File: config.mk
export PLATFORM = ihp-sg13g2
export DESIGN_NAME = multi_pwm
export DESIGN_NICKNAME = d
export VERILOG_FILES = /design/src/rtl/multi_pwm.sv
export SDC_FILE = /design/constraint.sdc
export NUM_CORES = 1
export LEC_CHECK = 0
export ABC_CLOCK_PERIOD_IN_PS = 2000
export BUFFER_PORTS_ARGS = -buffer_cell sg13g2_buf_2
export CAP_MARGIN = 20
export CORE_ASPECT_RATIO = 1.4
export CORE_UTILIZATION = 50
export CTS_CLUSTER_DIAMETER = 100
export CTS_CLUSTER_SIZE = 7
export DETAILED_ROUTE_END_ITERATION = 16
export PLACE_DENSITY = 0.72
export REMOVE_ABC_BUFFERS = 1
export SLEW_MARGIN = 5
export SYNTH_ARGS = -nofsm -noshare
export SYNTH_HDL_FRONTEND = slang
export SYNTH_SLANG_ARGS = --single-unit
File: constraint.sdc
create_clock -name sysclk -period 2 [get_ports sysclk]
set_input_delay 0.2 -clock sysclk [delete_from_list [all_inputs] [get_ports sysclk]]
set_output_delay 0.2 -clock sysclk [all_outputs]
set_load 0.03 [all_outputs]
File: src/rtl/multi_pwm.sv
// ============================================================================
// Module   : multi_pwm
// Brief    : N-channel edge-aligned PWM with shadow-buffered duty/period
//            updates applied at the period boundary. Optional centre-aligned
//            up/down mode when MULTI_PWM_CENTER_ALIGN_EN is defined.
// Revision : 1.0 - initial release
// ============================================================================
`default_nettype none

module multi_pwm #(
    parameter int CH    = 2,
    parameter int WIDTH = 6
) (
    input  logic                  sysclk,
    input  logic                  Reset_Sw,
    input  logic                  Enable,
    input  logic [WIDTH-1:0]      Period,
    input  logic [CH*WIDTH-1:0]   Duty_In,
    input  logic                  Load,
`ifdef MULTI_PWM_CENTER_ALIGN_EN
    input  logic                  Mode,
`endif
    output logic                  Busy,
    output logic                  Period_End,
    output logic [CH-1:0]         Pulse
);

    localparam logic [WIDTH-1:0] c_PERIOD_RST = '1;
    localparam logic [WIDTH-1:0] c_ONE        = WIDTH'(1);

    logic [WIDTH-1:0]    r_count;
    logic [WIDTH-1:0]    r_period_act;
    logic [WIDTH-1:0]    r_period_sh;
    logic [CH*WIDTH-1:0] r_duty_act;
    logic [CH*WIDTH-1:0] r_duty_sh;
    logic                r_busy;
    logic                r_pend;
    logic [CH-1:0]       r_pulse;

    logic                w_last;
    logic                w_apply;
    logic [WIDTH-1:0]    w_count_nxt;
    logic [CH-1:0]       w_pulse_nxt;

`ifdef MULTI_PWM_CENTER_ALIGN_EN
    logic                r_mode_act;
    logic                r_mode_sh;
    logic                r_down;
    logic                w_center;
    logic                w_down_nxt;

    // P=0 falls back to edge behaviour; P=1 peaks at 1 and ends there.
    always_comb begin
        w_center    = r_mode_act && (r_period_act != '0);
        w_down_nxt  = r_down;
        w_count_nxt = r_count + c_ONE;
        if (w_center) begin
            w_last = (r_count == c_ONE) && (r_down || (r_period_act == c_ONE));
            if (w_last) begin
                w_count_nxt = '0;
                w_down_nxt  = 1'b0;
            end else if (r_down || (r_count == r_period_act)) begin
                w_count_nxt = r_count - c_ONE;
                w_down_nxt  = 1'b1;
            end
        end else begin
            w_last = (r_count == r_period_act);
            if (w_last) begin
                w_count_nxt = '0;
            end
            w_down_nxt = 1'b0;
        end
    end
`else
    always_comb begin
        w_last      = (r_count == r_period_act);
        w_count_nxt = w_last ? '0 : (r_count + c_ONE);
    end
`endif

    // While idle the shadow is transparent, so Busy can never linger.
    assign w_apply = !Enable || w_last;

    generate
        for (genvar i = 0; i < CH; i++) begin : g_pulse
            assign w_pulse_nxt[i] = Enable && (r_count < r_duty_act[i*WIDTH +: WIDTH]);
        end
    endgenerate

    always_ff @(posedge sysclk or posedge Reset_Sw) begin
        if (Reset_Sw) begin
            r_count      <= '0;
            r_period_act <= c_PERIOD_RST;
            r_period_sh  <= c_PERIOD_RST;
            r_duty_act   <= '0;
            r_duty_sh    <= '0;
            r_busy       <= 1'b0;
            r_pend       <= 1'b0;
            r_pulse      <= '0;
        end else begin
            r_count <= Enable ? w_count_nxt : '0;
            r_pulse <= w_pulse_nxt;
            r_pend  <= Enable && w_last;
            if (Load) begin
                r_period_sh <= Period;
                r_duty_sh   <= Duty_In;
            end
            if (w_apply) begin
                r_period_act <= Load ? Period  : r_period_sh;
                r_duty_act   <= Load ? Duty_In : r_duty_sh;
                r_busy       <= 1'b0;
            end else if (Load) begin
                r_busy <= 1'b1;
            end
        end
    end

`ifdef MULTI_PWM_CENTER_ALIGN_EN
    always_ff @(posedge sysclk or posedge Reset_Sw) begin
        if (Reset_Sw) begin
            r_mode_act <= 1'b0;
            r_mode_sh  <= 1'b0;
            r_down     <= 1'b0;
        end else begin
            r_down <= Enable ? w_down_nxt : 1'b0;
            if (Load) begin
                r_mode_sh <= Mode;
            end
            if (w_apply) begin
                r_mode_act <= Load ? Mode : r_mode_sh;
            end
        end
    end
`endif

    assign Busy       = r_busy;
    assign Period_End = r_pend;
    assign Pulse      = r_pulse;

endmodule

`default_nettype wire

==> results of run 1 <==
-- through the flow --
stage	cell area, sq um	std cells	worst slack [ns]	hold WS (ns)
floorplan	3550	154	0.150	0.280
global placement	3880	193	0.596	0.293
detailed placement	3880	193	0.530	0.298
CTS	4020	204	0.493	0.118
global route	4020	204	0.368	0.113
finish	4020	204	0.501	0.127
-- cell families (layout without fill, tap and decap cells) --
| family | count (synthesis) | in the layout | synth area share, % |
|---|---|---|---|
| xor+xnor | 11 | 11 | 4.26 |
| mux | 31 | 31 | 15.2 |
| buf+inv | 14 | 54 | 5.95 |
| simple gates | 48 | 48 | 10.9 |
| flops | 46 | 46 | 60.1 |
| compound gates | 14 | 14 | 3.68 |
-- synthesized netlist by cell type, drive strengths merged --
cell,n
nand3,1
and2,2
nor4,2
xnor2,2
dfrbpq,46
nor3,2
nand2b,6
nor2,16
nand4,2
buf,10
inv,4
nor2b,14
xor2,9
a21oi,7
mux2,31
nand2,3
a221oi,2
o21ai,5
-- cell type report --
| class | count | area share [%] |
|---|---|---|
| repair buffers | 39 | 8.21 |
| multi-input cells | 104 | 31.7 |
| inverters | 4 | 0.541 |
| flip-flops and latches | 46 | 56.0 |
| clock buffers | 9 | 3.25 |
| clock inverters | 2 | 0.271 |
-- worst max-delay path by stage --
| stage | start | to | slack, ns | depth (start not counted) |
|---|---|---|---|---|
| floorplan | r_count[0] | r_period_act[1] | 0.15 | 4 |
| global placement | r_count[0] | r_duty_act[1] | 0.60 | 5 |
| detailed placement | r_count[2] | r_duty_act[0] | 0.53 | 5 |
| CTS | r_count[2] | r_duty_act[0] | 0.49 | 5 |
| global route | r_count[2] | r_duty_act[0] | 0.37 | 5 |
| finish | r_count[2] | r_duty_act[0] | 0.50 | 5 |
-- state kept, by name, summed over array words and instances (netlist names) --
signal and count:
r_duty_sh 12, Busy 1, r_period_sh 6, r_period_act 6, Pulse 2, r_count 6, r_duty_act 12, Period_End 1
-- power by group through the flow --
stage          Clock (uW)  Sequential [uW]  Combinational [uW]
3_3_place_gp            0             1410                 200
5_1_grt               401             1410                 229
2_1_floorplan           0             1410                 148
6_report              360             1400                 206
3_5_place_dp            0             1410                 207
4_1_cts               368             1400                 209
-- worst reg2reg max path: cells and delay by family, from the launching register on --
kind | cells | stage delay (ns)
AOI/OAI and AO/OA | 1 | 0.27
xor gates and xnor gates | 1 | 0.16
buffers and inverters | 1 | 0.26
DFF | 1 | 0.29
muxes | 1 | 0.21
and+or+nand+nor | 1 | 0.19
-- per-layer routing --
layer,GRT usage (%),share of wire [%],vias to the layer above
Metal1,-,-,669
Metal2,15.1,57,588
Metal3,7.82,42,14
Metal4,0,1.4,0
Metal5,0,0,-
==> flow_summary_export.csv, run 1 <==
group,metric,value,unit
power,p_per_area,488,nW/um^2
drt,wl_metal4,72,microns
power,p_leak,0.217,uW
worst_hold_path,hold_end,"r_period_sh[1]",
setup_path,required,2.11,ns
setup_path,criticalPathCategory,"reg2reg",
clocking,numClockSinks,46,
outcome,outcome,"completed",
setup_path,crit-reg2reg-launch,"r_count[2]",
synth,synth_area,3750,sq um
synth,synth_top_area_share,60.1,%
floorplanning,taps,0,
finish,area_delta_synth_final,7.20,%
global_route,grt_pass1_wl,8830,microns
sta,skew,0.00452,ns
sta,drv_slew,0,
drt,routedWlPerCell,25.9,microns
synth,synth.distinct_cells,22,
setup_path,r2r_slack,0.50,ns
placement,gp_congestion,0.471,
clocking,cts_htree_levels,3,
power,p_sw_share,16.4,%
clocking,hold_buffers,0,
synth,ys_ff_latch,46,
worst_hold_path,hold_path.class,"in2reg",
setup_path,end_kind,"flop",
floorplanning,start_util,52.7,%
setup_path,r2r_cells,5,
power,pwr-share-seq,71.2,%
setup_path,worstSetupStartpointType,"flop",
setup_path,cpPeakStageDelay,0.29,ns
clocking,clock_path_buffers,2,
floorplanning,io_pins,26,
synth,syn_inst,164,
drt,vias,1271,
synth,syn_area_per_cell,22.9,sq um
drt,first_pass_iters,4,
finish,utilization,56.5,%
sta,period_share,75.0,%
floorplanning,fp-row-count,26,
finish,nFillCells,371,
setup_path,arrival,1.61,ns
sta,fmax,667,MHz
clocking,clk_pin_slew,0.05,ns
placement,io_buffers,25,
synth,netlist.top_cell.by_area,"dfrbpq_1",
global_route,antenna_found_initial,0,
finish,seqCellArea,2250,sq um
drt,first_iter_violations,65,
power,p_total,1960,uW
finish,antenna_cells,0,
power,vdd_drop_max,4.25,mV
sta,final.setup.tns,0,ns
floorplanning,die_area,14900,sq um
sta,max_slew.worst_pin.slew,0.248,ns
finish,layout_commonest_cell,"dfrbpq_1",
power,switching_power,321,uW
synth,netlist_top_cells_area,"dfrbpq_1 60%, mux2_1 13%, xor2_1 3.5%",
power,pwr-share-clk,18.3,%
worst_hold_path,hold_depth,2,
global_route,grt_pass1_vias,1418,
clocking,clk_latency,0.23,ns
setup_path,r2r-end,"r_duty_act[0]",
drt,finalWirelength,5290,microns
synth,yosysWarnings,1,
drt,metal2_length,2990,microns
clocking,cts_setup_buffers,0,
worst_hold_path,min_from,"Period[1]",
power,internal-power,1640,uW
drt,drtAntennaViolNets,0,
power,combPwrFrac,10.5,%
setup_path,crit_family,"flip-flops",
finish,drive_above_1_share,19.1,%
sta,post-route-min-period,1.50,ns
floorplanning,core,7120,sq um
finish,mostFrequentLayoutCells,"46 x dfrbpq_1, 27 x mux2_1, 26 x buf_2",
sta,rsz0062_at_grt,"no",
synth,synth-seq-area-share,60.1,%
clocking,cts_tree,"built",
clocking,cts_resized,0,
global_route,track_usage,5.48,%
drt,wl_metal3,2220,microns
clocking,cts_buffers,9,
floorplanning,fp.dieW,108,microns
setup_path,cp_num_buf_inv,1,
placement,dpl.hpwl,3990,microns
setup_path,critPathMaxFanout,8,
drt,via_per_inst,6.23,
sta,drv_fanout,0,
sta,setup_violations,0,
job,cap_violations,0,
floorplanning,die_h,138,microns
clocking,clock-root-buffer,"buf_4",
drt,drc,0,
global_route,grt_max_degree,9,
setup_path,crit_path_top_delay_cell,"dfrbpq_1",
sta,relSlewSlack,90.1,%
finish,nNetsFinal,226,
global_route,overflow,0,
finish,multi_input_area,1280,sq um
setup_path,path_cells,"xor2_1, nand4_1, o21ai_1, buf_1, mux2_1",
sta,final_hold_viol_count,0,
Power figures use the tool's default switching activity.
==> inputs of run 2 (changes only) <==
--- a/config.mk
+++ b/config.mk
@@ -5,7 +5,7 @@
 export SDC_FILE = /design/constraint.sdc
 export NUM_CORES = 1
 export LEC_CHECK = 0
-export ABC_CLOCK_PERIOD_IN_PS = 2000
+export ABC_CLOCK_PERIOD_IN_PS = 1500
 export BUFFER_PORTS_ARGS = -buffer_cell sg13g2_buf_2
 export CAP_MARGIN = 20
 export CORE_ASPECT_RATIO = 1.4
==> constraint.sdc (replaced) <==
create_clock -name sysclk -period 1.5 [get_ports sysclk]
set_input_delay 0.15 -clock sysclk [delete_from_list [all_inputs] [get_ports sysclk]]
set_output_delay 0.15 -clock sysclk [all_outputs]
set_load 0.03 [all_outputs]
==> run 2 against run 1 <==
Net effect: first-iteration DRC count up 7.7%; combinational power rose by 36%; clock skew is 0.00052 ns lower; sequential power is 33% higher; final cell count is 2.0% higher; sequential share of layout area down 0.58 points; die area unchanged; worst hold slack got worse by 0.052 ns; critical endpoint is now r_duty_act[11]; largest cell class unchanged.
==> flow_summary_export.csv, run 2 (synthesized netlist as in run 1, its figures left out) <==
group,metric,value,unit
setup_path,r2r_cells,6,
floorplanning,io_pins,26,
worst_hold_path,hold_path.class,"in2reg",
clocking,hold_buffers,0,
sta,period_share,93.2,%
floorplanning,fp-row-count,26,
drt,vias,1279,
outcome,outcome,"completed",
finish,seqCellArea,2250,sq um
floorplanning,start_util,52.7,%
setup_path,r2r-end,"r_duty_act[11]",
setup_path,end_kind,"flop",
clocking,cts_tree,"built",
setup_path,r2r_slack,0.10,ns
sta,relSlewSlack,90.5,%
worst_hold_path,hold_depth,2,
placement,place_inst,197,
finish,fin_cells,208,
floorplanning,die_h,138,microns
setup_path,cp_num_buf_inv,2,
finish,top_regs,"r_duty_act: 12 flops, r_duty_sh: 12 flops",
clocking,cts_htree_levels,3,
worst_hold_path,hold_end,"r_period_sh[1]",
setup_path,crit-reg2reg-launch,"r_count[2]",
worst_hold_path,min_from,"Period[1]",
finish,nNetsFinal,230,
finish,utilization,57.1,%
floorplanning,fp.dieW,108,microns
setup_path,required,1.61,ns
setup_path,crit_family,"buffers and inverters",
sta,skew,0.00400,ns
global_route,grt_pass1_wl,9050,microns
power,combPwrFrac,10.7,%
drt,first_iter_violations,70,
global_route,overflow,0,
drt,via_per_inst,6.15,
clocking,cts_resized,0,
finish,drive_above_1_share,20.7,%
power,pwr-share-clk,18.1,%
setup_path,path_cells,"xor2_1, nand4_1, o21ai_1, buf_1, buf_2, mux2_1",
sta,max_slew.worst_pin.slew,0.239,ns
power,pwr-share-seq,71.2,%
placement,gp_congestion,0.469,
drt,first_pass_iters,4,
finish,mostFrequentLayoutCells,"46 x dfrbpq_1, 29 x buf_2, 27 x mux2_1",
sta,drv_slew,0,
global_route,track_usage,5.47,%
drt,routedWlPerCell,25.5,microns
clocking,cts_setup_buffers,0,
clocking,clk_pin_slew,0.05,ns
setup_path,crit_path_top_delay_cell,"dfrbpq_1",
setup_path,critPathMaxFanout,8,
placement,dpl.hpwl,4160,microns
job,cap_violations,0,
sta,setup_violations,0,
setup_path,criticalPathCategory,"reg2reg",
clocking,clock-root-buffer,"buf_4",
clocking,cts_buffers,9,
clocking,clock_path_buffers,2,
floorplanning,taps,0,
setup_path,worstSetupStartpointType,"flop",
setup_path,cpPeakStageDelay,0.28,ns
placement,placed_area,3920,sq um
global_route,grt_max_degree,9,
drt,drc,0,
power,switching_power,424,uW
power,internal-power,2190,uW
power,p_leak,0.214,uW
finish,fin_area,4060,sq um
sta,fmax,715,MHz
power,p_sw_share,16.2,%
power,p_per_area,644,nW/um^2
clocking,numClockSinks,46,
placement,io_buffers,25,
sta,drv_fanout,0,
clocking,clk_latency,0.22,ns
floorplanning,core,7120,sq um
finish,multi_input_area,1280,sq um
finish,antenna_cells,0,
finish,area_delta_synth_final,8.32,%
sta,final_hold_viol_count,0,
drt,finalWirelength,5300,microns
sta,whs,0.0759,ns
floorplanning,die_area,14900,sq um
sta,post-route-min-period,1.40,ns
global_route,grt_pass1_vias,1422,
global_route,antenna_found_initial,0,
power,vdd_drop_max,4.76,mV
finish,layout_commonest_cell,"dfrbpq_1",
drt,drtAntennaViolNets,0,
setup_path,arrival,1.51,ns
finish,nFillCells,379,
sta,rsz0062_at_grt,"no",
run 2: changes by cell type in the layout (fill, tap and decap cells not counted), sizes merged:
cell  delta
buf      +4
run 2: area by class of cell:
cell class                 instances  share of cell area, %
sequential                        46                   55.4
multi-input combinational        104                   31.4
timing repair buffer              43                   9.15
clock buffer                       9                   3.21
inverter                           4                  0.536
clock inverter                     2                  0.268
run 2: how the worst max path moves through the flow:
stage / startpoint / to / slack [ns] / depth (start not counted)
floorplan: r_count[0] / r_period_act[1] / -0.35 / 4
global placement: r_count[2] / r_duty_act[8] / 0.23 / 6
detailed placement: r_count[2] / r_duty_act[5] / 0.13 / 6
CTS: r_count[2] / r_duty_act[11] / 0.11 / 6
global route: r_count[2] / r_duty_act[3] / 0.006 / 6
finish: r_count[2] / r_duty_act[11] / 0.10 / 6
run 2: power by group through the flow:
stage	logic [uW]	registers, uW	clock network, uW
floorplan	198	1870	0
global placement	271	1880	0
detailed placement	280	1880	0
CTS	282	1870	486
global route	309	1880	533
finish	280	1860	475
run 2: stage by stage:
stage	worst slack, ns	setup TNS (ns)	total power (uW)
4_1_cts	0.114	0	2630
2_1_floorplan	-0.350	-7.03	2070
5_1_grt	0.00598	0	2720
3_5_place_dp	0.126	0	2160
6_report	0.101	0	2620
3_3_place_gp	0.227	0	2150
run 2: per-layer routing:
metal	share of wire, %	track usage (%)	up-vias	wire length [microns]
Metal1	-	-	676	-
Metal2	58	15.1	587	3070
Metal3	41	7.78	16	2150
Metal4	1.6	0	0	83
Metal5	0	0	-	0
==> inputs of run 3 (changes only) <==
--- a/config.mk
+++ b/config.mk
@@ -14,7 +14,6 @@
 export CTS_CLUSTER_SIZE = 7
 export DETAILED_ROUTE_END_ITERATION = 16
 export PLACE_DENSITY = 0.72
-export REMOVE_ABC_BUFFERS = 1
 export SLEW_MARGIN = 5
 export SYNTH_ARGS = -nofsm -noshare
 export SYNTH_HDL_FRONTEND = slang
==> constraint.sdc (replaced) <==
create_clock -name sysclk -period 1.5 [get_ports sysclk]
set_input_delay 0.075 -clock sysclk [delete_from_list [all_inputs] [get_ports sysclk]]
set_output_delay 0.075 -clock sysclk [all_outputs]
set_load 0.03 [all_outputs]
==> run 3 against run 2 <==
Net effect: clock power hardly changed; highest routed layer unchanged; largest power group unchanged; critical endpoint is now r_duty_act[10]; combinational power hardly changed; clock-buffer cell count stayed put; maximum frequency is 2.5% higher.
==> flow_summary_export.csv, run 3 (synthesized netlist as in run 1, its figures left out) <==
group,metric,value,unit
power,p_leak,0.214,uW
clocking,cts_resized,0,
placement,dp_slack,0.151,ns
setup_path,path_cells,"xor2_1, nand4_1, o21ai_1, buf_1, mux2_1",
worst_hold_path,hold_end,"r_period_sh[3]",
placement,gp_congestion,0.472,
floorplanning,taps,0,
setup_path,r2r-end,"r_duty_act[10]",
sta,relSlewSlack,90.4,%
global_route,grt_pass1_wl,8970,microns
outcome,outcome,"completed",
floorplanning,die_area,14900,sq um
setup_path,cp_num_buf_inv,1,
finish,top_regs,"r_duty_act: 12 flops, r_duty_sh: 12 flops",
clocking,hold_buffers,2,
floorplanning,fp-row-count,26,
setup_path,crit-reg2reg-launch,"r_count[2]",
sta,fmax,733,MHz
floorplanning,die_h,138,microns
sta,whs,0.0174,ns
setup_path,crit_family,"flip-flops",
setup_path,cpPeakStageDelay,0.29,ns
power,p_total,2620,uW
global_route,grt.metal4_usage,0,%
finish,drive_above_1_share,18.0,%
drt,vias,1281,
floorplanning,core,7120,sq um
setup_path,criticalPathCategory,"reg2reg",
power,internal-power,2190,uW
setup_path,r2r_slack,0.14,ns
global_route,antenna_found_initial,0,
power,p_sw_share,16.2,%
clocking,cts_setup_buffers,0,
global_route,metal2_usage,15.9,%
placement,dpl.hpwl,4330,microns
drt,wl_metal4,228,microns
global_route,grt.busiest_layer,"Metal2",
worst_hold_path,min_from,"Period[3]",
sta,setup_slack,0.136,ns
floorplanning,fp.dieW,108,microns
sta,final_hold_viol_count,0,
global_route,grt_pass1_vias,1399,
sta,max_slew.worst_pin.slew,0.241,ns
power,switching_power,424,uW
sta,drv_fanout,0,
setup_path,worstSetupStartpointType,"flop",
clocking,clk_latency,0.23,ns
finish,fin_area,4100,sq um
finish,area_delta_synth_final,9.24,%
finish,nFillCells,363,
drt,wl_metal3,2120,microns
clocking,cts_tree,"built",
global_route,track_usage,5.55,%
clocking,clock_path_buffers,2,
sta,post-route-min-period,1.36,ns
drt,metal2_length,3180,microns
sta,setup_violations,0,
setup_path,arrival,1.48,ns
job,cap_violations,0,
global_route,overflow,0,
placement,placed_area,3910,sq um
floorplanning,start_util,52.7,%
worst_hold_path,hold_depth,2,
drt,routedWlPerCell,26.2,microns
sta,rsz0062_at_grt,"no",
finish,seqCellArea,2250,sq um
drt,first_iter_violations,51,
sta,final.setup.tns,0,ns
clocking,numClockSinks,46,
synth,syn-num-nets,186,
finish,nNetsFinal,233,
power,pwr-share-clk,18.1,%
power,vdd_drop_max,3.70,mV
setup_path,r2r_cells,5,
floorplanning,io_pins,26,
drt,drc,0,
setup_path,end_kind,"flop",
placement,io_buffers,25,
clocking,clock-root-buffer,"buf_4",
finish,layout_commonest_cell,"dfrbpq_1",
power,pwr-share-seq,71.2,%
drt,first_pass_iters,4,
clocking,cts_buffers,9,
global_route,grtUsagemetal3,7.45,%
setup_path,critPathMaxFanout,8,
clocking,cts_htree_levels,3,
setup_path,required,1.61,ns
setup_path,crit_path_top_delay_cell,"dfrbpq_1",
clocking,clk_pin_slew,0.05,ns
sta,skew,0.00455,ns
power,p_per_area,639,nW/um^2
finish,mostFrequentLayoutCells,"46 x dfrbpq_1, 27 x mux2_1, 25 x buf_2",
drt,finalWirelength,5530,microns
drt,via_per_inst,6.07,
finish,multi_input_area,1280,sq um
power,combPwrFrac,10.8,%
worst_hold_path,hold_path.class,"in2reg",
sta,drv_slew,0,
drt,drtAntennaViolNets,0,
sta,period_share,90.9,%
finish,antenna_cells,0,
global_route,grt_max_degree,9,
-- run 3: changes by cell type in the layout (fill, tap and decap cells not counted) --
cell and delta:
buf_1 +5, buf_2 -4, dlygate4sd3_1 +3, buf_4 -1
-- run 3: cell type report --
type                    count  share of cell area (%)
flip-flops and latches     46                    55.0
repair buffers             46                    9.92
multi-input cells         104                    31.1
clock buffers               9                    3.19
clock inverters             2                   0.266
inverters                   4                   0.531
-- run 3: how the worst max path moves through the flow --
stage	start	to	slack (ns)	depth (start not counted)
after floorplan	r_count[0]	r_period_act[0]	0.38	7
after global placement	r_count[0]	r_duty_act[5]	0.21	5
after detailed placement	r_count[2]	r_duty_act[10]	0.15	5
after CTS	r_count[2]	r_duty_act[10]	0.13	5
after global routing	r_count[2]	r_duty_act[10]	0.02	5
final	r_count[2]	r_duty_act[10]	0.14	5
-- run 3: worst reg2reg max path, stage delays in order, from the launching register on --
cell	delay (ns)
dfrbpq_1	0.29
xor2_1	0.16
nand4_1	0.18
o21ai_1	0.17
buf_1	0.24
mux2_1	0.21
-- run 3: layer usage --
layer	vias to the layer above	share of wire (%)
Metal1	680	-
Metal3	31	38
Metal2	570	58
Metal4	0	4.1
Metal5	-	0
-- run 3: power by group through the flow --
stage | Clock (uW) | Sequential [uW] | Combinational [uW]
after floorplan | 0 | 1870 | 246
after global placement | 0 | 1880 | 266
after detailed placement | 0 | 1880 | 277
after CTS | 490 | 1870 | 282
after global routing | 537 | 1880 | 308
final | 474 | 1860 | 282
-- run 3: metrics by stage --
stage	util, %	std cells
detailed placement	54.9	197
finish	57.5	211
global route	57.5	211
floorplan	-	164
global placement	54.9	197
CTS	57.3	210
